`config.mk`:
```
export PLATFORM = ihp-sg13g2
export DESIGN_NAME = scan_bist_controller_flat
export DESIGN_NICKNAME = d
export VERILOG_FILES = /design/src/rtl/scan_bist_controller_if.sv /design/src/rtl/scan_bist_controller.sv /design/src/flat_wrapper.sv
export SDC_FILE = /design/constraint.sdc
export NUM_CORES = 1
export LEC_CHECK = 0
export BUFFER_PORTS_ARGS = -buffer_cell sg13g2_buf_2
export CAP_MARGIN = 20
export CELL_PAD_IN_SITES_DETAIL_PLACEMENT = 2
export CELL_PAD_IN_SITES_GLOBAL_PLACEMENT = 2
export CORE_MARGIN = 20
export CORE_UTILIZATION = 34
export CTS_CLUSTER_SIZE = 8
export DETAILED_ROUTE_END_ITERATION = 7
export GPL_TIMING_DRIVEN = 0
export HOLD_SLACK_MARGIN = 0.12
export MAX_ROUTING_LAYER = Metal4
export PLACE_DENSITY = 0.9
export SYNTH_ARGS = -nofsm -noshare
export SYNTH_HDL_FRONTEND = slang
export SYNTH_SLANG_ARGS = --single-unit
```
`constraint.sdc`:
```
create_clock -name CLK -period 0.9 [get_ports CLK]
set_input_delay 0.09 -clock CLK [delete_from_list [all_inputs] [get_ports CLK]]
set_output_delay 0.09 -clock CLK [all_outputs]
set_load 0.005 [all_outputs]
```
`src/rtl/scan_bist_controller_if.sv`:
```
// scan_bist_controller_if
//   Groups the BIST session control, the CUT scan handshake and the status
//   outputs of scan_bist_controller into one bundle.
//   master : test access side / CUT wrapper (drives START, ABORT, SO)
//   slave  : the controller (drives SE, LFSR_LOAD, LFSR_EN, status, SIGNATURE, PAT_CNT)
interface scan_bist_controller_if #(
    parameter int SIG_W = 16,
    parameter int CNT_W = 6
);
    logic             START;
    logic             ABORT;
    logic             SO;
    logic             SE;
    logic             LFSR_LOAD;
    logic             LFSR_EN;
    logic             BUSY;
    logic             DONE;
    logic             PASS;
    logic [SIG_W-1:0] SIGNATURE;
    logic [CNT_W-1:0] PAT_CNT;

    modport master (
        output START, ABORT, SO,
        input  SE, LFSR_LOAD, LFSR_EN, BUSY, DONE, PASS, SIGNATURE, PAT_CNT
    );

    modport slave (
        input  START, ABORT, SO,
        output SE, LFSR_LOAD, LFSR_EN, BUSY, DONE, PASS, SIGNATURE, PAT_CNT
    );
endinterface

```
`src/rtl/scan_bist_controller.sv`:
```
// scan_bist_controller
//   Runs a scan BIST session: seeds the pattern LFSR, then for each pattern
//   shifts CHAIN_LEN cycles (SE=1, LFSR advancing) and captures one cycle
//   (SE=0). A final CHAIN_LEN-cycle unload flushes the last response. SO is
//   compacted into a MISR on every shift cycle except during the first load,
//   whose scan-out is unknown. PASS compares the final signature to GOLDEN_SIG.
// Ports:
//   CLK   - clock, rising edge
//   RST_N - asynchronous active-low reset
//   bus   - slave side of scan_bist_controller_if (START/ABORT/SO in,
//           SE/LFSR_LOAD/LFSR_EN/BUSY/DONE/PASS/SIGNATURE/PAT_CNT out)
// Every output is a register or a decode of the registered state.
module scan_bist_controller #(
    parameter int               CHAIN_LEN    = 4,
    parameter int               NUM_PATTERNS = 32,
    parameter int               CNT_W        = 6,
    parameter int               SIG_W        = 16,
    parameter logic [SIG_W-1:0] POLY         = 16'h1021,
    parameter logic [SIG_W-1:0] GOLDEN_SIG   = 16'h0000
) (
    input  logic                  CLK,
    input  logic                  RST_N,
    scan_bist_controller_if.slave bus
);

    localparam int SC_W = (CHAIN_LEN > 1) ? $clog2(CHAIN_LEN) : 1;

    typedef enum logic [2:0] {
        S_IDLE,
        S_SEED,
        S_SHIFT,
        S_CAPTURE,
        S_UNLOAD,
        S_DONE
    } state_t;

    state_t           state, state_nxt;
    logic [SC_W-1:0]  sh_cnt;
    logic [CNT_W-1:0] pat_cnt;
    logic [CNT_W:0]   pat_inc;
    logic [SIG_W-1:0] sig, misr_nxt;
    logic             pass;
    logic             sh_last, pat_last, pat_sat, compact;
    logic             se, lfsr_load, lfsr_en, busy, done;

    assign sh_last  = (sh_cnt == SC_W'(CHAIN_LEN - 1));
    assign pat_inc  = {1'b0, pat_cnt} + 1'b1;
    assign pat_last = (pat_inc == (CNT_W+1)'(NUM_PATTERNS));
    assign pat_sat  = ({1'b0, pat_cnt} >= (CNT_W+1)'(NUM_PATTERNS));

    // The first load's scan-out is whatever the CUT held before the session,
    // so shifting is only compacted once at least one pattern was captured.
    assign compact  = ((state == S_SHIFT) && (pat_cnt != '0)) || (state == S_UNLOAD);
    assign misr_nxt = {sig[SIG_W-2:0], 1'b0} ^ ({SIG_W{sig[SIG_W-1] ^ bus.SO}} & POLY);

    always_ff @(posedge CLK or negedge RST_N) begin
        if (!RST_N) state <= S_IDLE;
        else        state <= state_nxt;
    end

    always_comb begin
        state_nxt = state;
        se        = 1'b0;
        lfsr_load = 1'b0;
        lfsr_en   = 1'b0;
        busy      = 1'b0;
        done      = 1'b0;
        case (state)
            S_IDLE: begin
                if (bus.START) state_nxt = S_SEED;
            end
            S_SEED: begin
                lfsr_load = 1'b1;
                busy      = 1'b1;
                state_nxt = S_SHIFT;
            end
            S_SHIFT: begin
                se      = 1'b1;
                lfsr_en = 1'b1;
                busy    = 1'b1;
                if (sh_last) state_nxt = S_CAPTURE;
            end
            S_CAPTURE: begin
                busy      = 1'b1;
                state_nxt = pat_last ? S_UNLOAD : S_SHIFT;
            end
            S_UNLOAD: begin
                se   = 1'b1;
                busy = 1'b1;
                if (sh_last) state_nxt = S_DONE;
            end
            S_DONE: begin
                done = 1'b1;
                if (bus.START) state_nxt = S_SEED;
            end
            default: state_nxt = S_IDLE;
        endcase
        // Abort wins over START and over any pending transition.
        if (bus.ABORT) state_nxt = S_IDLE;
    end

    always_ff @(posedge CLK or negedge RST_N) begin
        if (!RST_N) begin
            sig     <= '0;
            pat_cnt <= '0;
            sh_cnt  <= '0;
            pass    <= 1'b0;
        end else if (bus.ABORT) begin
            sig     <= '0;
            pat_cnt <= '0;
            sh_cnt  <= '0;
            pass    <= 1'b0;
        end else begin
            case (state)
                // Clear on the way into SEED so PASS/SIGNATURE already read 0 there.
                S_IDLE, S_DONE: begin
                    if (bus.START) begin
                        sig     <= '0;
                        pat_cnt <= '0;
                        sh_cnt  <= '0;
                        pass    <= 1'b0;
                    end
                end
                S_SEED: begin
                    sig     <= '0;
                    pat_cnt <= '0;
                    sh_cnt  <= '0;
                end
                S_SHIFT: begin
                    if (compact) sig <= misr_nxt;
                    sh_cnt <= sh_last ? '0 : sh_cnt + 1'b1;
                end
                S_CAPTURE: begin
                    if (!pat_sat) pat_cnt <= pat_inc[CNT_W-1:0];
                end
                S_UNLOAD: begin
                    sig    <= misr_nxt;
                    sh_cnt <= sh_last ? '0 : sh_cnt + 1'b1;
                    // Judge against the signature that DONE will display.
                    if (sh_last) pass <= (misr_nxt == GOLDEN_SIG);
                end
                default: ;
            endcase
        end
    end

    assign bus.SE        = se;
    assign bus.LFSR_LOAD = lfsr_load;
    assign bus.LFSR_EN   = lfsr_en;
    assign bus.BUSY      = busy;
    assign bus.DONE      = done;
    assign bus.PASS      = pass;
    assign bus.SIGNATURE = sig;
    assign bus.PAT_CNT   = pat_cnt;

endmodule

```
`src/flat_wrapper.sv`:
```
// flat-port wrapper written by rule: the top's interface ports become plain ports
module scan_bist_controller_flat 
#(
    parameter int               CHAIN_LEN    = 4,
    parameter int               NUM_PATTERNS = 32,
    parameter int               CNT_W        = 6,
    parameter int               SIG_W        = 16,
    parameter logic [SIG_W-1:0] POLY         = 16'h1021,
    parameter logic [SIG_W-1:0] GOLDEN_SIG   = 16'h0000
)
  (CLK, RST_N, bus_START, bus_ABORT, bus_SO, bus_SE, bus_LFSR_LOAD, bus_LFSR_EN, bus_BUSY, bus_DONE, bus_PASS, bus_SIGNATURE, bus_PAT_CNT);
  scan_bist_controller_if #(.SIG_W(SIG_W), .CNT_W(CNT_W)) bus_i ();
  input  logic CLK;
  input  logic RST_N;
  input wire logic [$bits(bus_i.START)-1:0] bus_START;
  input wire logic [$bits(bus_i.ABORT)-1:0] bus_ABORT;
  input wire logic [$bits(bus_i.SO)-1:0] bus_SO;
  output wire logic [$bits(bus_i.SE)-1:0] bus_SE;
  output wire logic [$bits(bus_i.LFSR_LOAD)-1:0] bus_LFSR_LOAD;
  output wire logic [$bits(bus_i.LFSR_EN)-1:0] bus_LFSR_EN;
  output wire logic [$bits(bus_i.BUSY)-1:0] bus_BUSY;
  output wire logic [$bits(bus_i.DONE)-1:0] bus_DONE;
  output wire logic [$bits(bus_i.PASS)-1:0] bus_PASS;
  output wire logic [$bits(bus_i.SIGNATURE)-1:0] bus_SIGNATURE;
  output wire logic [$bits(bus_i.PAT_CNT)-1:0] bus_PAT_CNT;
  assign bus_i.START = bus_START;
  assign bus_i.ABORT = bus_ABORT;
  assign bus_i.SO = bus_SO;
  assign bus_SE = bus_i.SE;
  assign bus_LFSR_LOAD = bus_i.LFSR_LOAD;
  assign bus_LFSR_EN = bus_i.LFSR_EN;
  assign bus_BUSY = bus_i.BUSY;
  assign bus_DONE = bus_i.DONE;
  assign bus_PASS = bus_i.PASS;
  assign bus_SIGNATURE = bus_i.SIGNATURE;
  assign bus_PAT_CNT = bus_i.PAT_CNT;
  scan_bist_controller #(.CHAIN_LEN(CHAIN_LEN), .NUM_PATTERNS(NUM_PATTERNS), .CNT_W(CNT_W), .SIG_W(SIG_W), .POLY(POLY), .GOLDEN_SIG(GOLDEN_SIG)) u_core (.CLK(CLK), .RST_N(RST_N), .bus(bus_i));
endmodule
```
`ihp-sg13g2_excerpts/config.mk`:
```
# From ihp-sg13g2/config.mk (excerpt)
# The design's config.mk overrides what is set with ?=.
export DONT_USE_CELLS += \
sg13g2_lgcp_1 \
sg13g2_sighold \
sg13g2_slgcp_1 \
sg13g2_dfrbp_2
export MIN_ROUTING_LAYER    ?= Metal2
export MAX_ROUTING_LAYER    ?= Metal5
```
`ihp-sg13g2_excerpts/tech.lef`:
```
# From ihp-sg13g2/lef/sg13g2_tech.lef (excerpt)
LAYER Metal2
  TYPE ROUTING ;
  DIRECTION VERTICAL ;
  PITCH 0.48 ;
  WIDTH 0.20 ;
END Metal2
LAYER Metal3
  TYPE ROUTING ;
  DIRECTION HORIZONTAL ;
  PITCH 0.42 ;
  WIDTH 0.20 ;
END Metal3
LAYER Metal4
  TYPE ROUTING ;
  DIRECTION VERTICAL ;
  PITCH 0.48 ;
  WIDTH 0.20 ;
END Metal4
LAYER Metal5
  TYPE ROUTING ;
  DIRECTION HORIZONTAL ;
  PITCH 0.42 ;
  WIDTH 0.20 ;
END Metal5
# From ihp-sg13g2/lef/sg13g2_stdcell.lef (excerpt)
SITE CoreSite
  CLASS CORE ;
  SIZE 0.48 BY 3.78 ;
END CoreSite
```
`ihp-sg13g2_excerpts/setRC.tcl`:
```
# From ihp-sg13g2/setRC.tcl (excerpt)
# kohm/um and pF/um, for estimates until the routed wires are extracted.
set_layer_rc -layer Metal2 -resistance 2.53519E-03 -capacitance 1.69121E-04
set_layer_rc -layer Metal3 -resistance 1.54329E-03 -capacitance 1.82832E-04
set_layer_rc -layer Metal4 -resistance 6.31424E-04 -capacitance 1.66454E-04
set_layer_rc -layer Metal5 -resistance 6.84051E-04 -capacitance 8.57431E-05
set_wire_rc -signal -resistance 2.07259E-03 -capacitance 1.73072E-04
set_wire_rc -clock -resistance 2.48603E-03 -capacitance 1.44812E-04
```
`ihp-sg13g2_excerpts/cells.lib`:
```
/* Parts of the Liberty data used for synthesis and timing (excerpt, values as in the source). It
   holds, for a selection of cell families, the type with the most instances after synthesis (run
   1). It also covers part of the worst setup path after layout (run 1). Delay tables are given for
   some arcs of that path. The other tables are samples, cut to their first index points. Everything
   else is left out. */
/* ihp-sg13g2/lib/sg13g2_stdcell_typ_1p20V_25C.lib */
library (sg13g2_stdcell_typ_1p20V_25C) {
  delay_model : table_lookup;
  capacitive_load_unit (1,pf);
  leakage_power_unit : "1pW";
  time_unit : "1ns";
  voltage_unit : "1V";
  nom_temperature : 25;
  nom_voltage : 1.2;
  operating_conditions (sg13g2_stdcell_typ_1p20V_25C) {
    process : 1;
    temperature : 25;
    voltage : 1.2;
  }
  lu_table_template (TIMING_DELAY_7x7ds1) {
    variable_1 : input_net_transition;
    variable_2 : total_output_net_capacitance;
  }
  power_lut_template (passive_POWER_7x1ds1) {
    variable_1 : input_transition_time;
  }
  cell (sg13g2_and2_1) {
    area : 9.072;
    cell_leakage_power : 137.61;
    pin (X) {
      direction : "output";
      function : "(A*B)";
      max_capacitance : 0.3;
    }
    pin (A) {
      direction : "input";
      capacitance : 0.00254256;
      rise_capacitance : 0.00254437;
      fall_capacitance : 0.00254074;
    }
    pin (B) {
      direction : "input";
      capacitance : 0.00253612;
      rise_capacitance : 0.0025895;
      fall_capacitance : 0.00248274;
    }
  }
  cell (sg13g2_dfrbpq_1) {
    area : 48.9888;
    cell_leakage_power : 510.516;
    pin (Q) {
      direction : "output";
      function : "IQ";
      max_capacitance : 0.3;
    }
    pin (CLK) {
      direction : "input";
      capacitance : 0.00276968;
      rise_capacitance : 0.00296935;
      fall_capacitance : 0.00253673;
      internal_power () {
        rise_power (passive_POWER_7x1ds1) {
          index_1 ("0.0186, 0.0966, 0.174");
          values ( \
            "0.0110468, 0.0106605, 0.0106869" \
          );
        }
      }
    }
    pin (D) {
      direction : "input";
      capacitance : 0.00141962;
      rise_capacitance : 0.00140953;
      fall_capacitance : 0.00142972;
    }
    pin (RESET_B) {
      direction : "input";
      capacitance : 0.00508666;
      rise_capacitance : 0.00509659;
      fall_capacitance : 0.00507838;
    }
    ff (IQ,IQN) {
      clear : "RESET_B'";
      clocked_on : "CLK";
      next_state : "D";
    }
  }
  cell (sg13g2_mux2_1) {
    area : 18.144;
    cell_leakage_power : 246.339;
    pin (X) {
      direction : "output";
      function : "(!S*A0)+(S*A1)";
      max_capacitance : 0.3;
    }
    pin (A0) {
      direction : "input";
      capacitance : 0.00278055;
      rise_capacitance : 0.00282301;
      fall_capacitance : 0.00273808;
    }
    pin (A1) {
      direction : "input";
      capacitance : 0.00288461;
      rise_capacitance : 0.0029269;
      fall_capacitance : 0.00284232;
    }
    pin (S) {
      direction : "input";
      capacitance : 0.00505031;
      rise_capacitance : 0.00509659;
      fall_capacitance : 0.00500403;
    }
  }
  cell (sg13g2_nand3_1) {
    area : 9.072;
    pin (Y) {
      direction : "output";
      function : "!(A*B*C)";
      max_capacitance : 0.3;
      timing () {
        related_pin : "B";
        timing_sense : negative_unate;
        timing_type : combinational;
        cell_rise (TIMING_DELAY_7x7ds1) {
          index_1 ("0.0186, 0.0966, 0.174, 0.3294, 0.6408, 1.263, 2.5074");
          index_2 ("0.001, 0.0234, 0.039, 0.0648, 0.108, 0.18, 0.3");
          values ( \
            "0.0295372, 0.0930953, 0.136422, 0.208544, 0.327595, 0.527243, 0.85908", \
            "0.057047, 0.136423, 0.18092, 0.252667, 0.372284, 0.571684, 0.903882", \
            "0.0721303, 0.171405, 0.220565, 0.294749, 0.414805, 0.614123, 0.946171", \
            "0.0919035, 0.226326, 0.287454, 0.373062, 0.500542, 0.702267, 1.03455", \
            "0.116275, 0.306293, 0.388494, 0.499949, 0.652717, 0.873069, 1.21365", \
            "0.142293, 0.409546, 0.527117, 0.676919, 0.880621, 1.15463, 1.53984", \
            "0.164137, 0.535143, 0.703779, 0.922972, 1.20536, 1.57533, 2.06682" \
          );
        }
      }
    }
    pin (A) {
      direction : "input";
      capacitance : 0.00287977;
      rise_capacitance : 0.00291574;
      fall_capacitance : 0.0028438;
    }
    pin (B) {
      direction : "input";
      capacitance : 0.00300949;
      rise_capacitance : 0.00311491;
      fall_capacitance : 0.00290407;
    }
    pin (C) {
      direction : "input";
      capacitance : 0.00297917;
      rise_capacitance : 0.00310025;
      fall_capacitance : 0.00285809;
    }
  }
  cell (sg13g2_o21ai_1) {
    area : 9.072;
    cell_leakage_power : 126.64;
    pin (Y) {
      direction : "output";
      function : "!((A1+A2)*B1)";
      max_capacitance : 0.3;
    }
    pin (A1) {
      direction : "input";
      capacitance : 0.00337155;
      rise_capacitance : 0.00346418;
      fall_capacitance : 0.00327892;
    }
    pin (A2) {
      direction : "input";
      capacitance : 0.0033406;
      rise_capacitance : 0.00352754;
      fall_capacitance : 0.00315366;
    }
    pin (B1) {
      direction : "input";
      capacitance : 0.00320963;
      rise_capacitance : 0.00329962;
      fall_capacitance : 0.00311964;
    }
  }
  cell (sg13g2_or4_1) {
    area : 14.5152;
    pin (X) {
      direction : "output";
      function : "(A+B+C+D)";
      max_capacitance : 0.3;
      timing () {
        related_pin : "A";
        timing_sense : positive_unate;
        timing_type : combinational;
        cell_fall (TIMING_DELAY_7x7ds1) {
          index_1 ("0.0186, 0.0966, 0.174, 0.3294, 0.6408, 1.263, 2.5074");
          index_2 ("0.001, 0.0234, 0.039, 0.0648, 0.108, 0.18, 0.3");
          values ( \
            "0.186325, 0.273292, 0.314355, 0.376627, 0.47518, 0.635858, 0.90263", \
            "0.21251, 0.299456, 0.341238, 0.403, 0.501472, 0.662333, 0.928837", \
            "0.231399, 0.318971, 0.360401, 0.422785, 0.520952, 0.681753, 0.948369", \
            "0.259576, 0.349301, 0.391453, 0.454151, 0.552887, 0.713769, 0.980452", \
            "0.297874, 0.392412, 0.436033, 0.500334, 0.599201, 0.760749, 1.0277", \
            "0.342544, 0.448359, 0.494647, 0.560988, 0.661532, 0.823234, 1.09098", \
            "0.390952, 0.517973, 0.570618, 0.642783, 0.748923, 0.912335, 1.18113" \
          );
        }
      }
    }
    pin (A) {
      direction : "input";
      capacitance : 0.00258785;
      rise_capacitance : 0.00260102;
      fall_capacitance : 0.00257468;
    }
    pin (B) {
      direction : "input";
      capacitance : 0.00249715;
      rise_capacitance : 0.00253225;
      fall_capacitance : 0.00246206;
    }
    pin (C) {
      direction : "input";
      capacitance : 0.00246439;
      rise_capacitance : 0.00251537;
      fall_capacitance : 0.00241342;
    }
    pin (D) {
      direction : "input";
      capacitance : 0.00238229;
      rise_capacitance : 0.00248657;
      fall_capacitance : 0.00227801;
    }
  }
}
```
# [After elaboration in Yosys (flattened, before gate mapping)]
# Index checks and enable logic that the tools add are counted.
[totals] register_bits=28 input_bits=5 elab_cells=66
[classes] n_addsub=2 n_lt_le_gt_ge=1 n_eq_ne=12 n_mux=27 bitwise=2 reduce_logical=17
[op_table] op="case mux 16 bit (4 select lines)" count=1
[op_table] op="2-to-1 mux 16 bit" count=3
[op_table] op="2-to-1 mux 6 bit" count=3
[op_table] op="case mux 6 bit (3 select lines)" count=1
[op_table] op="logical NOT 16 bit" count=1
[op_table] op="XOR 16 x 13 -> 16 bit" count=1
[op_table] op="2-to-1 mux 3 bit" count=5
[op_table] op="case mux 3 bit (5 select lines)" count=1
[op_table] op="AND reduction 3 bit" count=4
[op_table] op="!= test 3 x 2 -> 1 bit, second input constant" count=3
[op_table] op="2-to-1 mux 1 bit" count=8
[op_table] op="nonzero test 4 bit" count=2
[op_table] op="adder 6 x 1 -> 7 bit, second input constant" count=1
[op_table] op="equality test 7 x 6 -> 1 bit, second input constant" count=1
[op_table] op="equality test 3 x 2 -> 1 bit, second input constant" count=2
[op_table] op="equality test 3 bit, second input constant" count=2
[op_table] op=">= comparator 6 bit, second input constant" count=1
[op_table] op="2-to-1 mux 2 bit" count=3
[op_table] op="case mux 2 bit (3 select lines)" count=1
[op_table] op="nonzero test 6 bit" count=1
[op_table] op="nonzero test 5 bit" count=1
[op_table] op="OR reduction 2 bit" count=2
[op_table] op="OR reduction 4 bit" count=1
[op_table] op="equality test 3 x 1 -> 1 bit, second input constant" count=1
[op_table] op="other kinds (11)" count=11

# [Longest topological paths before layout]
# Gate-level depths: netlist (run 1).
[depth] depth_word=6 ltp_mapped=7 depth_no_buf=4

# [Least setup slack after synthesis (run 1)]
# Ideal clock, no wire load.
[synth_path] path_type="register -> register" start="reg u_core.state[0]" end="reg u_core.sig[4] (netlist: u_core.bus.SIGNATURE[4])" setup_time_ps=122 arrival_time_ps=923 required_ps=778 setup_slack_ps=-145 path_stages_with_launch=8 path_buffers=3 synth_period_minus_slack_ps=1045 path_cell_list="dfrbpq_1 > buf_8 > o21ai_1 > nand3_1 > a22oi_1 > buf_8 > buf_16 > mux2_1"
[synth_via] elab_chain_cells=5 elab_cells_between_ends=14 cone_classes="eq/ne (6); mux (2); reduce/logical (6)"
[synth_rtl] element="start: declaration" line_no="scan_bist_controller.sv:37" rtl="state_t state, state_nxt;"
[synth_rtl] element="start signal: assignment" line_no="scan_bist_controller.sv:58" rtl="else state <= state_nxt;"
[synth_rtl] element="equality test 3 x 2 -> 1 bit" line_no="scan_bist_controller.sv:53, scan_bist_controller.sv:114"
[synth_rtl] element="logical AND 1 bit" line_no="scan_bist_controller.sv:53" rtl="assign compact = ((state == S_SHIFT) && (pat_cnt != '0)) || (state == S_UNLOAD);"
[synth_rtl] element="logical OR 1 bit" line_no="scan_bist_controller.sv:53"
[synth_rtl] element="!= test 3 x 2 -> 1 bit (no source line)"
[synth_rtl] element="AND reduction 3 bit (no source line)"
[synth_rtl] element="end signal: assignment" line_no="scan_bist_controller.sv:130" rtl="if (compact) sig <= misr_nxt;"
[synth_rtl] element="end signal: assignment" line_no="scan_bist_controller.sv:137" rtl="sig <= misr_nxt;"
[synth_rtl] element="end: declaration" line_no="scan_bist_controller.sv:41" rtl="logic [SIG_W-1:0] sig, misr_nxt;"
# Several ways; a longest one is shown, not always the timed one.
# A chain may end at the register's enable or synchronous reset.

# [Worst setup path after layout (run 1)]
[layout_path] start="reg u_core.state[1]" end="reg u_core.sig[8] (netlist: u_core.bus.SIGNATURE[8])"
# Same word-level chain as after synthesis.

# [Cells and area after synthesis (run 1), for the excerpt's cell types]
[synth_cells_by_type] cell="dfrbpq_1" count=28 total_area_um2=1371.7
[synth_cells_by_type] cell="mux2_1" count=18 total_area_um2=326.6
[synth_cells_by_type] cell="and2_1" count=17 total_area_um2=154.2
[synth_cells_by_type] cell="o21ai_1" count=9 total_area_um2=81.6
[synth_cells_by_type] cell="nand3_1" count=5 total_area_um2=45.4
[synth_cells_by_type] cell="or4_1" count=3 total_area_um2=43.5
[synth_cells_by_type] cell="other types (22)" count=80 total_area_um2=843.5
[synth_cells_by_type] cell="all cells" count=160 total_area_um2=2866.5

# [Slew, load and delay along the final worst setup path (run 1)]
# Extracted parasitics: loads include the wires, and delays are computed at the effective capacitance, not at the whole load.
[layout_launch] path_type="register -> register" launch_clk_at_ns=0.2009
[layout_path_arcs] cell="dfrbpq_2" arc="CLK -> Q" edge_in_out="rise -> fall" input_wire_delay_ns=0.0000 in_slew_ns=0.0518 fanout=5 load_cap_pF=0.0324 arc_delay_ns=0.2252
[layout_path_arcs] cell="or4_1" arc="A -> X" edge_in_out="fall -> fall" input_wire_delay_ns=0.0005 in_slew_ns=0.0621 fanout=1 load_cap_pF=0.0110 arc_delay_ns=0.2395
[layout_path_arcs] cell="nand3_1" arc="B -> Y" edge_in_out="fall -> rise" input_wire_delay_ns=0.0002 in_slew_ns=0.0661 fanout=2 load_cap_pF=0.0090 arc_delay_ns=0.0723
[layout_path_arcs] cell="a22oi_1" arc="A1 -> Y" edge_in_out="rise -> fall" input_wire_delay_ns=0.0001 in_slew_ns=0.0648 fanout=1 load_cap_pF=0.0095 arc_delay_ns=0.1015
[layout_path_arcs] cell="buf_8" arc="A -> X" edge_in_out="fall -> fall" input_wire_delay_ns=0.0001 in_slew_ns=0.1019 fanout=2 load_cap_pF=0.0257 arc_delay_ns=0.1107
[layout_path_arcs] cell="buf_16" arc="A -> X" edge_in_out="fall -> fall" input_wire_delay_ns=0.0002 in_slew_ns=0.0275 fanout=3 load_cap_pF=0.0307 arc_delay_ns=0.0725
[layout_path_arcs] cell="buf_16" arc="A -> X" edge_in_out="fall -> fall" input_wire_delay_ns=0.0007 in_slew_ns=0.0219 fanout=8 load_cap_pF=0.0555 arc_delay_ns=0.0742
[layout_path_arcs] cell="mux2_1" arc="S -> X" edge_in_out="fall -> rise" input_wire_delay_ns=0.0005 in_slew_ns=0.0258 fanout=1 load_cap_pF=0.0037 arc_delay_ns=0.1271
[layout_path_end] arrival_time_ns=1.2264 required_ns=0.9845 setup_slack_ns=-0.2418

==> out/results.tsv, run 1 <==
metric	value	unit
place_ws	-0.584	ns
fin_crit	1.14	ns
diodes	0	
ff2ff_path_depth	7	
syn-num-nets	165	
synthFlopType	dfrbpq_1	
vias	1402	
clk-insertion-delay-late	0.20	ns
cts_max_path_buffers	2	
muxShareOfSynthArea	11.4	%
fin_skew	0.00622	ns
drt.antenna.violating_nets	0	
numCtsBuffers	5	
ys.warnings.count	1	
grt_overflow	0	
drtIter0Drc	69	
critPathLaunch	u_core.state[1]	
ys_seq_elements	28	
die_area	17400	um^2
dr.pass1.iters	4	
yosysSeqAreaShare	47.9	%
synth_cell_type_count	28	
cts_num_sinks	28	
comb_power_share	13.5	%
max_cap_violations	0	
tns	-5.45	ns
gp_congestion	0.636	
setup_ws	-0.242	ns
route.metal3.wl	3.05	mm
final_cells	229	
synth-xor-area-share	3.04	%
synth-compound-area-share	9.30	%
die_h	132	um
cp.required	0.98	ns
clkTransAtPathRegs	0.05	ns
tap_cells	0	
rows	23	
cts_hold_buf	0	
drv_slew	0	
grt_pass1_wl	10.1	mm
synthCells	160	
intPower	2090	uW
critical_path.max_fanout	8	
startpoint_type	flop	
root_buffer	buf_4	
wl_metal4	146	um
max_freq	0.876	GHz
netlist_area	2870	um^2
pwr-share-seq	67.9	%
multi_input_area	1380	um^2
r2r_slack	-0.24	ns
start_util	36.2	%
chipWidth	132	um
stdcell_area	3780	um^2
wl_per_cell	30.3	um
core	7930	um^2
yosys.area_share.simple	22.1	%
track_usage	7.23	%
drive_above_1_share	34.1	%
hpwlAfterDp	4.79	mm
grt_pass1_vias	1483	
r2r-start	u_core.state[1]	
failed_checks	negative setup slack	
min_period_over_period	127	%
cp-end-kind	flop	
ff_latch_area	1380	um^2
metal2Wirelength	3.74	mm
arrival	1.23	ns
place_area	3240	um^2
power_switching	421	uW
drcViolationCount	0	
crit_type	flop to flop	
routed_wl	6.94	mm
fillCellCount	504	
fin_nets	236	
ir_worst_vdd	5.47	mV
drv_fanout	0	
leakage	0.282	uW
pwr_density_cell	666	nW/um^2
via_per_inst	6.12	
syn_to_final_growth	31.8	%
setup_viol	31	
antenna_found_initial	0	
hold_class	input port to flop	
slew_headroom	89.9	%
switching_share	16.7	%
post-route-util	47.6	%
num_io_pins	33	
crit_end	u_core.bus.SIGNATURE[8]	
hold_viol	0	
cts_max_level	2	
status	complete, but fails checks	
place_inst	203	
cts_tree	built	
max_slew.worst_pin.slew	0.252	ns
p_clk_share	18.6	%
grt_max_degree	9	
r2r-end	u_core.bus.SIGNATURE[8]	
synth_comb_area_leader	simple AND/OR/NAND/NOR gates	
rsz0062_at_grt	true	
port_buffers	32	
syn_area_per_cell	17.9	um^2
registers in the layout, summed over array words and instances, names as in the netlist:
signal and flops:
u_core.sh_cnt 2, u_core.bus.SIGNATURE 16, u_core.state 3, u_core.bus.PAT_CNT 6, u_core.bus.PASS 1
power by group through the flow:
stage	Combinational, uW	Sequential [uW]	Clock, uW
floorplan	162	1720	0
global placement	227	1730	0
detailed placement	243	1720	0
CTS	298	1700	480
global route	363	1710	521
finish	339	1710	469
layout make-up:
class | instances | share of cell area, %
timing repair buffer | 65 | 19.4
sequential | 28 | 36.6
buffer | 7 | 4.13
multi-input combinational | 115 | 36.6
inverter | 9 | 1.34
clock buffer | 5 | 1.92
routing by layer:
layer	vias up	share of wire, %	GRT usage, %
Metal2	661	54	12.6
Metal5	-	0	-
Metal4	0	2.1	0.162
Metal1	722	-	-
Metal3	19	44	8.53
cells in the mapped netlist, types with 2 or more instances:
master     n  area share (%)
o21ai_1    9             2.8
dfrbpq_1  28              48
nand2_1    3            0.76
nor2b_1    4             1.3
nand3_1    5             1.6
and2_1    17             5.4
nor3_1     4             1.3
buf_2      2            0.63
a21oi_1    6             1.9
buf_8      2             1.6
nor4_1     5             1.9
nand2b_1   5             1.6
xnor2_1    6             3.0
mux2_1    18              11
a22oi_1    6             2.3
nor2_1     9             2.3
or4_1      3             1.5
nand4_1    2            0.76
inv_1      9             1.7
nand3b_1   4             1.8
a21o_1     4             1.8
buf_1      3            0.76
what timing repair did:
| item | CTS | global route |
|---|---|---|
| resized for setup | 33 | 21 |
| pin swaps | 7 | 16 |
| setup endpoints to repair | 33 | 33 |
| setup buffers | 12 | 10 |
placed cells by master (no fill, tap or decap), types with 2 or more instances in the layout:
master and n:
buf_2 36, dfrbpq_1 23, buf_1 21, mux2_1 18, and2_1 17, buf_8 11
o21ai_1 9, inv_1 8, xnor2_1 6, a22oi_1 6, buf_4 6, nor2_2 5
a21oi_2 5, nand3_1 5, dfrbpq_2 5, nand2b_1 4, nor2_1 4, nor4_1 4
a21o_1 4, nand3b_1 4, or4_1 3, nor3_1 3, nand2_1 3, buf_16 3
nor4_2 2, nand4_1 2, nor2b_2 2, a21oi_1 2, nor2b_1 2
worst max-delay path: stages, from the launching register on:
cell	delay, ns
dfrbpq_2	0.23
or4_1	0.24
nand3_1	0.07
a22oi_1	0.10
buf_8	0.11
buf_16	0.07
buf_16	0.07
mux2_1	0.13
through the flow:
stage | hold WS, ns | power [uW]
after floorplan | 0.187 | 1890
after global placement | 0.312 | 1950
after detailed placement | 0.311 | 1970
after CTS | 0.203 | 2480
after global routing | 0.229 | 2590
final | 0.228 | 2520
cells by family (layout without fill, tap and decap cells):
| logic type | after synthesis | count (layout) |
|---|---|---|
| simple gates | 65 | 65 |
| buf+inv | 17 | 86 |
| flops | 28 | 28 |
| mux | 18 | 18 |
| compound gates | 26 | 26 |
| xor+xnor | 6 | 6 |
worst min-delay path by stage:
| stage | slack [ns] | end | depth (start not counted) | start |
|---|---|---|---|---|
| 2_1_floorplan | 0.19 | u_core.bus.PASS | 0 | RST_N |
| 3_3_place_gp | 0.31 | u_core.sh_cnt[1] | 2 | u_core.sh_cnt[1] |
| 3_5_place_dp | 0.31 | u_core.sh_cnt[1] | 2 | u_core.sh_cnt[1] |
| 4_1_cts | 0.20 | u_core.state[2] | 3 | bus_START |
| 5_1_grt | 0.23 | u_core.state[2] | 3 | bus_START |
| 6_report | 0.23 | u_core.state[2] | 3 | bus_START |
Power figures use the tool's default switching activity.
==> run 2, diff against run 1 <==
--- a/config.mk
+++ b/config.mk
@@ -9,8 +9,10 @@
 export CAP_MARGIN = 20
 export CELL_PAD_IN_SITES_DETAIL_PLACEMENT = 2
 export CELL_PAD_IN_SITES_GLOBAL_PLACEMENT = 2
+export CORE_ASPECT_RATIO = 0.75
 export CORE_MARGIN = 20
 export CORE_UTILIZATION = 34
+export CTS_BUF_LIST = sg13g2_buf_8
 export CTS_CLUSTER_SIZE = 8
 export DETAILED_ROUTE_END_ITERATION = 7
 export GPL_TIMING_DRIVEN = 0
==> run 2 against run 1 <==
  * The flow still finishes with violations (negative setup slack)
  * Global-route usage up 1.9 points
  * Setup slack worse by 0.11 ns
  * Clock-buffer cell count unchanged
  * First-iteration DRC count up 88%
  * Register-to-register slack worse by 0.11 ns
  * Critical path depth up 1
  * Largest power group unchanged
==> out/results.tsv, run 2 (synthesized netlist as in run 1, its figures left out) <==
metric	value	unit	change
port_buffers	32		unchanged
max_freq	0.801	GHz	-8.5%
layout_commonest_cell	buf_2		
rows	20		-13%
min_period_over_period	139	%	+12 points
critPathTopFamily	simple AND/OR/NAND/NOR gates		
grt_max_degree	9		unchanged
max_cap_violations	0		unchanged
hold_viol	0		unchanged
p_total	2860	uW	+14%
drt.antenna.violating_nets	0		unchanged
failed_checks	negative setup slack		
ir_worst_vdd	6.07	mV	+11%
cpMaxStageDelayCell	dfrbpq_2		
core	7980	um^2	+0.69%
cts_max_level	2		unchanged
gp_congestion	0.592		-6.9%
comb_power_share	14.0	%	+0.5 points
worstHoldStart	bus_ABORT		
routed.top_layer	Metal4		
slew_headroom	89.1	%	-0.85 points
intPower	2340	uW	+12%
slowest_delay	0.22	ns	-0.02 ns
tap_cells	0		unchanged
numCtsBuffers	5		unchanged
startpoint_type	flop		
syn_to_final_growth	38.5	%	
cp.required	0.93	ns	-0.05 ns
drive_above_1_share	38.5	%	+4.5 points
die_h	120	um	-9.3%
pwr_density_cell	719	nW/um^2	+8.1%
fin_nets	238		+0.85%
rsz0062_at_grt	true		
chipWidth	146	um	+11%
root_buffer	buf_8		
layout_common_cells	buf_2 (40), dfrbpq_1 (23), mux2_1 (18)		
metal2Wirelength	5.23	mm	+40%
switching_share	18.2	%	+1.5 points
start_util	35.9	%	-0.25 points
pwr-share-seq	60.0	%	-7.9 points
hpwlAfterDp	5.01	mm	+4.6%
max_slew.worst_pin.slew	0.274	ns	+0.0214 ns
crit_type	flop to flop		
hold_depth	3		unchanged
antenna_found_initial	0		unchanged
fin_crit	1.25	ns	+0.107 ns
routed_wl	9.13	mm	+32%
crit_buf_inv	4		+1
stdcell_area	3970	um^2	+5.1%
drv_slew	0		unchanged
track_usage	9.12	%	+1.9 points
arrival	1.28	ns	+0.05 ns
p_clk_share	26.0	%	+7.4 points
status	complete, but fails checks		
cts_num_sinks	28		unchanged
num_io_pins	33		unchanged
drv_fanout	0		unchanged
diodes	0		unchanged
largest_reg_flops	16		unchanged
vias	1544		+10%
ff2ff_path_depth	8		+1
place_area	3240	um^2	unchanged
route.metal3.wl	3.72	mm	+22%
grt_pass1_wl	12.6	mm	+25%
drtIter0Drc	130		+88%
wl_metal4	179	um	+23%
setup_viol	33		+6.5%
critPathLaunch	u_core.state[0]		
drcViolationCount	0		unchanged
cp-end-kind	flop		
die_area	17500	um^2	+0.44%
fillCellCount	486		-3.6%
cts_max_path_buffers	2		unchanged
grt_pass1_vias	1666		+12%
cts_tree	built		
dr.pass1.iters	4		unchanged
holdWs	0.233	ns	+0.00464 ns
grt_overflow	0		unchanged
cp_cell_sequence	buf_2 > buf_8 > buf_2 > nand3b_1 > buf_1 > nor3_2 > and2_1 > mux2_1		
r2r-start	u_core.state[0]		
power_switching	519	uW	+23%
cts_hold_buf	0		unchanged
path_common_cell	buf_2		
clk-insertion-delay-late	0.15	ns	-0.05 ns
fin_skew	0.00122	ns	-0.00499 ns
critical_path.max_fanout	5		-3
hold_class	input port to flop		
wl_per_cell	39.5	um	+30%
setup_ws	-0.349	ns	-0.107 ns
leakage	0.281	uW	-0.39%
via_per_inst	6.68		+9.2%
critical_path_depth	8		+1
clkTransAtPathRegs	0.03	ns	-0.02 ns
==> run 2: cell count changes in the layout (fill, tap and decap cells not counted), sizes merged <==
cell / delta
buf: +2
==> run 2: per-stage QoR <==
stage                     setup TNS [ns]  instances  utilization [%]  setup slack (ns)
after global placement             -5.62        192             39.6            -0.321
after global routing               -9.76        231             49.7            -0.411
after detailed placement           -9.97        203             40.6            -0.627
after CTS                          -6.38        223             46.6            -0.297
after floorplan                    -1.82        160                -            -0.136
final                              -7.84        231             49.7            -0.349
==> run 2: power by group through the flow <==
stage	sequential [uW]	combinational [uW]	clock, uW
6_report	1710	399	742
5_1_grt	1710	423	788
4_1_cts	1710	322	713
3_5_place_dp	1730	248	0
3_3_place_gp	1730	229	0
2_1_floorplan	1720	162	0
==> run 2: routing by layer <==
metal	track usage, %	up-vias
Metal2	18.5	794
Metal1	-	730
Metal5	-	-
Metal3	8.92	20
Metal4	0	0
==> run 2: worst paths after layout <==
| check | to | slack, ns |
|---|---|---|
| max in group asynchronous | u_core.bus.SIGNATURE[0] | 0.23 |
| max reg2reg | u_core.bus.PAT_CNT[1] | -0.35 |
| min in group asynchronous | u_core.bus.SIGNATURE[13] | 0.37 |
| max | u_core.bus.PAT_CNT[1] | -0.35 |
| min | u_core.state[1] | 0.23 |
| min reg2reg | u_core.bus.PASS | 0.33 |
==> run 2: layout make-up <==
type	count	area [um^2]	share of cell area [%]
multi-input combinational	115	1430	35.9
sequential	28	1380	34.8
timing repair buffer	67	829	20.9
buffer	7	161	4.07
clock buffer	5	118	2.97
inverter	9	54.4	1.37
==> run 2: worst reg2reg max path, stage by stage, from the launching register on <==
cell and delay, ns:
dfrbpq_2 0.22, buf_2 0.10, buf_8 0.08, buf_2 0.08, nand3b_1 0.15, buf_1 0.11, nor3_2 0.15, and2_1 0.14
mux2_1 0.10
==> run 2: repair_timing <==
| action | CTS | global route |
|---|---|---|
| gates resized for setup | 44 | 23 |
| setup buffers | 45 | 12 |
| pin swaps | 16 | 16 |
| endpoints found under the hold margin | 0 | 0 |
| cloned | 0 | 0 |
| setup endpoints to repair | 33 | 33 |
==> run 3, diff against run 2 <==
--- a/config.mk
+++ b/config.mk
@@ -7,12 +7,11 @@
 export LEC_CHECK = 0
 export BUFFER_PORTS_ARGS = -buffer_cell sg13g2_buf_2
 export CAP_MARGIN = 20
-export CELL_PAD_IN_SITES_DETAIL_PLACEMENT = 2
-export CELL_PAD_IN_SITES_GLOBAL_PLACEMENT = 2
 export CORE_ASPECT_RATIO = 0.75
 export CORE_MARGIN = 20
-export CORE_UTILIZATION = 34
+export CORE_UTILIZATION = 51
 export CTS_BUF_LIST = sg13g2_buf_8
+export CTS_CLUSTER_DIAMETER = 50
 export CTS_CLUSTER_SIZE = 8
 export DETAILED_ROUTE_END_ITERATION = 7
 export GPL_TIMING_DRIVEN = 0
==> run 3 against run 2 <==
  * The flow still finishes with violations (negative setup slack)
  * Critical path depth shrank 1
  * First-iteration DRC count grew 19%
  * Setup slack gained 0.055 ns
  * Core utilization grew 25 points
  * Clock skew grew 0.00066 ns
  * Die area shrank 24%
  * Sequential share of layout area grew 0.70 points
  * Non-clock buffer count grew 2
  * Worst hold slack lost 0.056 ns
  * Global-route usage grew 0.26 points
  * Cell area shrank 2.0%
  * Largest power group unchanged
==> out/results.tsv, run 3 (synthesized netlist as in run 1, its figures left out) <==
metric	value	unit	change
r2r-start	u_core.state[0]		
status	complete, but fails checks		
drcViolationCount	0		unchanged
cts_max_level	2		unchanged
leakage	0.123	uW	-56%
drt.antenna.violating_nets	0		unchanged
stdcell_area	3890	um^2	-2.0%
fin_crit	1.19	ns	-0.0552 ns
r2r_slack	-0.29	ns	+0.06 ns
max_slew.worst_pin.slew	0.245	ns	-0.0290 ns
max_cap_violations	0		unchanged
failed_checks	negative setup slack		
core	5230	um^2	-35%
startpoint_type	flop		
dr.pass1.iters	4		unchanged
chipWidth	127	um	-13%
syn_to_final_growth	35.8	%	
cp.required	0.93	ns	about the same
rsz0062_at_grt	true		
cts_hold_buf	0		unchanged
place_area	3250	um^2	+0.22%
critical_path.max_fanout	8		+3
setup_viol	33		unchanged
cts_num_sinks	28		unchanged
hold_class	input port to flop		
clk-insertion-delay-late	0.15	ns	about the same
hold_viol	0		unchanged
root_buffer	buf_8		
drv_fanout	0		unchanged
tns	-6.83	ns	+1.00 ns
num_io_pins	33		unchanged
cts_max_path_buffers	2		unchanged
min_period_over_period	133	%	-6.1 points
ir_worst_vdd	4.15	mV	-32%
max_freq	0.838	GHz	+4.6%
setup_ws	-0.293	ns	+0.0552 ns
start_util	54.9	%	+19 points
diodes	0		unchanged
grt_overflow	0		unchanged
layout_common_cells	buf_2 (42), dfrbpq_1 (23), buf_1 (21)		
critPathLaunch	u_core.state[0]		
track_usage	9.38	%	+0.26 points
grt_max_degree	9		unchanged
die_area	13300	um^2	-24%
wl_per_cell	31.8	um	-20%
fillCellCount	198		-59%
cts_tree	built		
grt_pass1_vias	1458		-12%
gp_congestion	0.591		-0.12%
rows	16		-20%
port_buffers	32		unchanged
vias	1563		+1.2%
drive_above_1_share	37.3	%	-1.2 points
routed_wl	7.41	mm	-19%
via_per_inst	6.71		+0.36%
layout_commonest_cell	buf_2		
drv_slew	0		unchanged
crit_type	flop to flop		
worstHoldStart	bus_ABORT		
drtIter0Drc	155		+19%
cp-end-kind	flop		
hpwlAfterDp	4.20	mm	-16%
antenna_found_initial	0		unchanged
arrival	1.22	ns	-0.06 ns
fin_nets	240		+0.84%
largest_reg_flops	16		unchanged
tap_cells	0		unchanged
grt_pass1_wl	9.72	mm	-23%
slew_headroom	90.2	%	+1.2 points
die_h	105	um	-12%
numCtsBuffers	5		unchanged
fin_skew	0.00189	ns	+0.000663 ns
pwr_density_cell	711	nW/um^2	-1.2%
clkTransAtPathRegs	0.03	ns	about the same
[run 3: path summary, 6_finish.rpt]
check | cells past startpoint | to
max | 7 | u_core.bus.SIGNATURE[3]
min | 3 | u_core.state[0]
max reg2reg | 7 | u_core.bus.SIGNATURE[3]
min reg2reg | 2 | u_core.bus.PAT_CNT[3]
max in group asynchronous | 4 | u_core.bus.SIGNATURE[12]
min in group asynchronous | 2 | u_core.bus.SIGNATURE[4]
[run 3: cell type report]
| class | instances | area [um^2] | share of cell area [%] |
|---|---|---|---|
| Buffer | 7 | 163 | 4.20 |
| Sequential cell | 28 | 1380 | 35.5 |
| Timing Repair Buffer | 69 | 758 | 19.5 |
| Inverter | 9 | 61.7 | 1.59 |
| Multi-Input combinational cell | 115 | 1410 | 36.2 |
| Clock buffer | 5 | 118 | 3.03 |
[run 3: layer usage]
layer | GRT usage (%) | vias up | routed length, um
Metal5 | - | - | 0
Metal4 | 0.108 | 0 | 675
Metal3 | 8.70 | 94 | 2820
Metal2 | 19.6 | 741 | 3920
Metal1 | - | 728 | -
[run 3: through the flow]
step	setup slack (ns)	total power (uW)	std cells	hold slack, ns	utilization (%)
global placement	-0.256	1950	192	0.305	60.6
CTS	-0.275	2720	226	0.157	70.3
floorplan	-0.136	1890	160	0.187	-
detailed placement	-0.534	1960	204	0.309	62.2
finish	-0.293	2770	233	0.177	74.5
global route	-0.386	2840	233	0.178	74.5
[run 3: power by group]
group	internal (uW)	switching, uW	total (uW)
Sequential	1700	11.4	1720
Combinational	190	158	348
Clock	411	294	704
[run 3: critical path: stages, from the launching register on]
cell      delay [ns]
dfrbpq_2        0.20
o21ai_1         0.12
nand3_1         0.16
a22oi_1         0.17
buf_8           0.12
buf_16          0.07
buf_16          0.07
mux2_1          0.16
[run 3: what timing repair did]
item,in CTS,in global routing
endpoints found under the setup margin,33,33
setup buffers,32,11
pin swaps,15,16
gates resized for setup,35,28
gates cloned,0,0
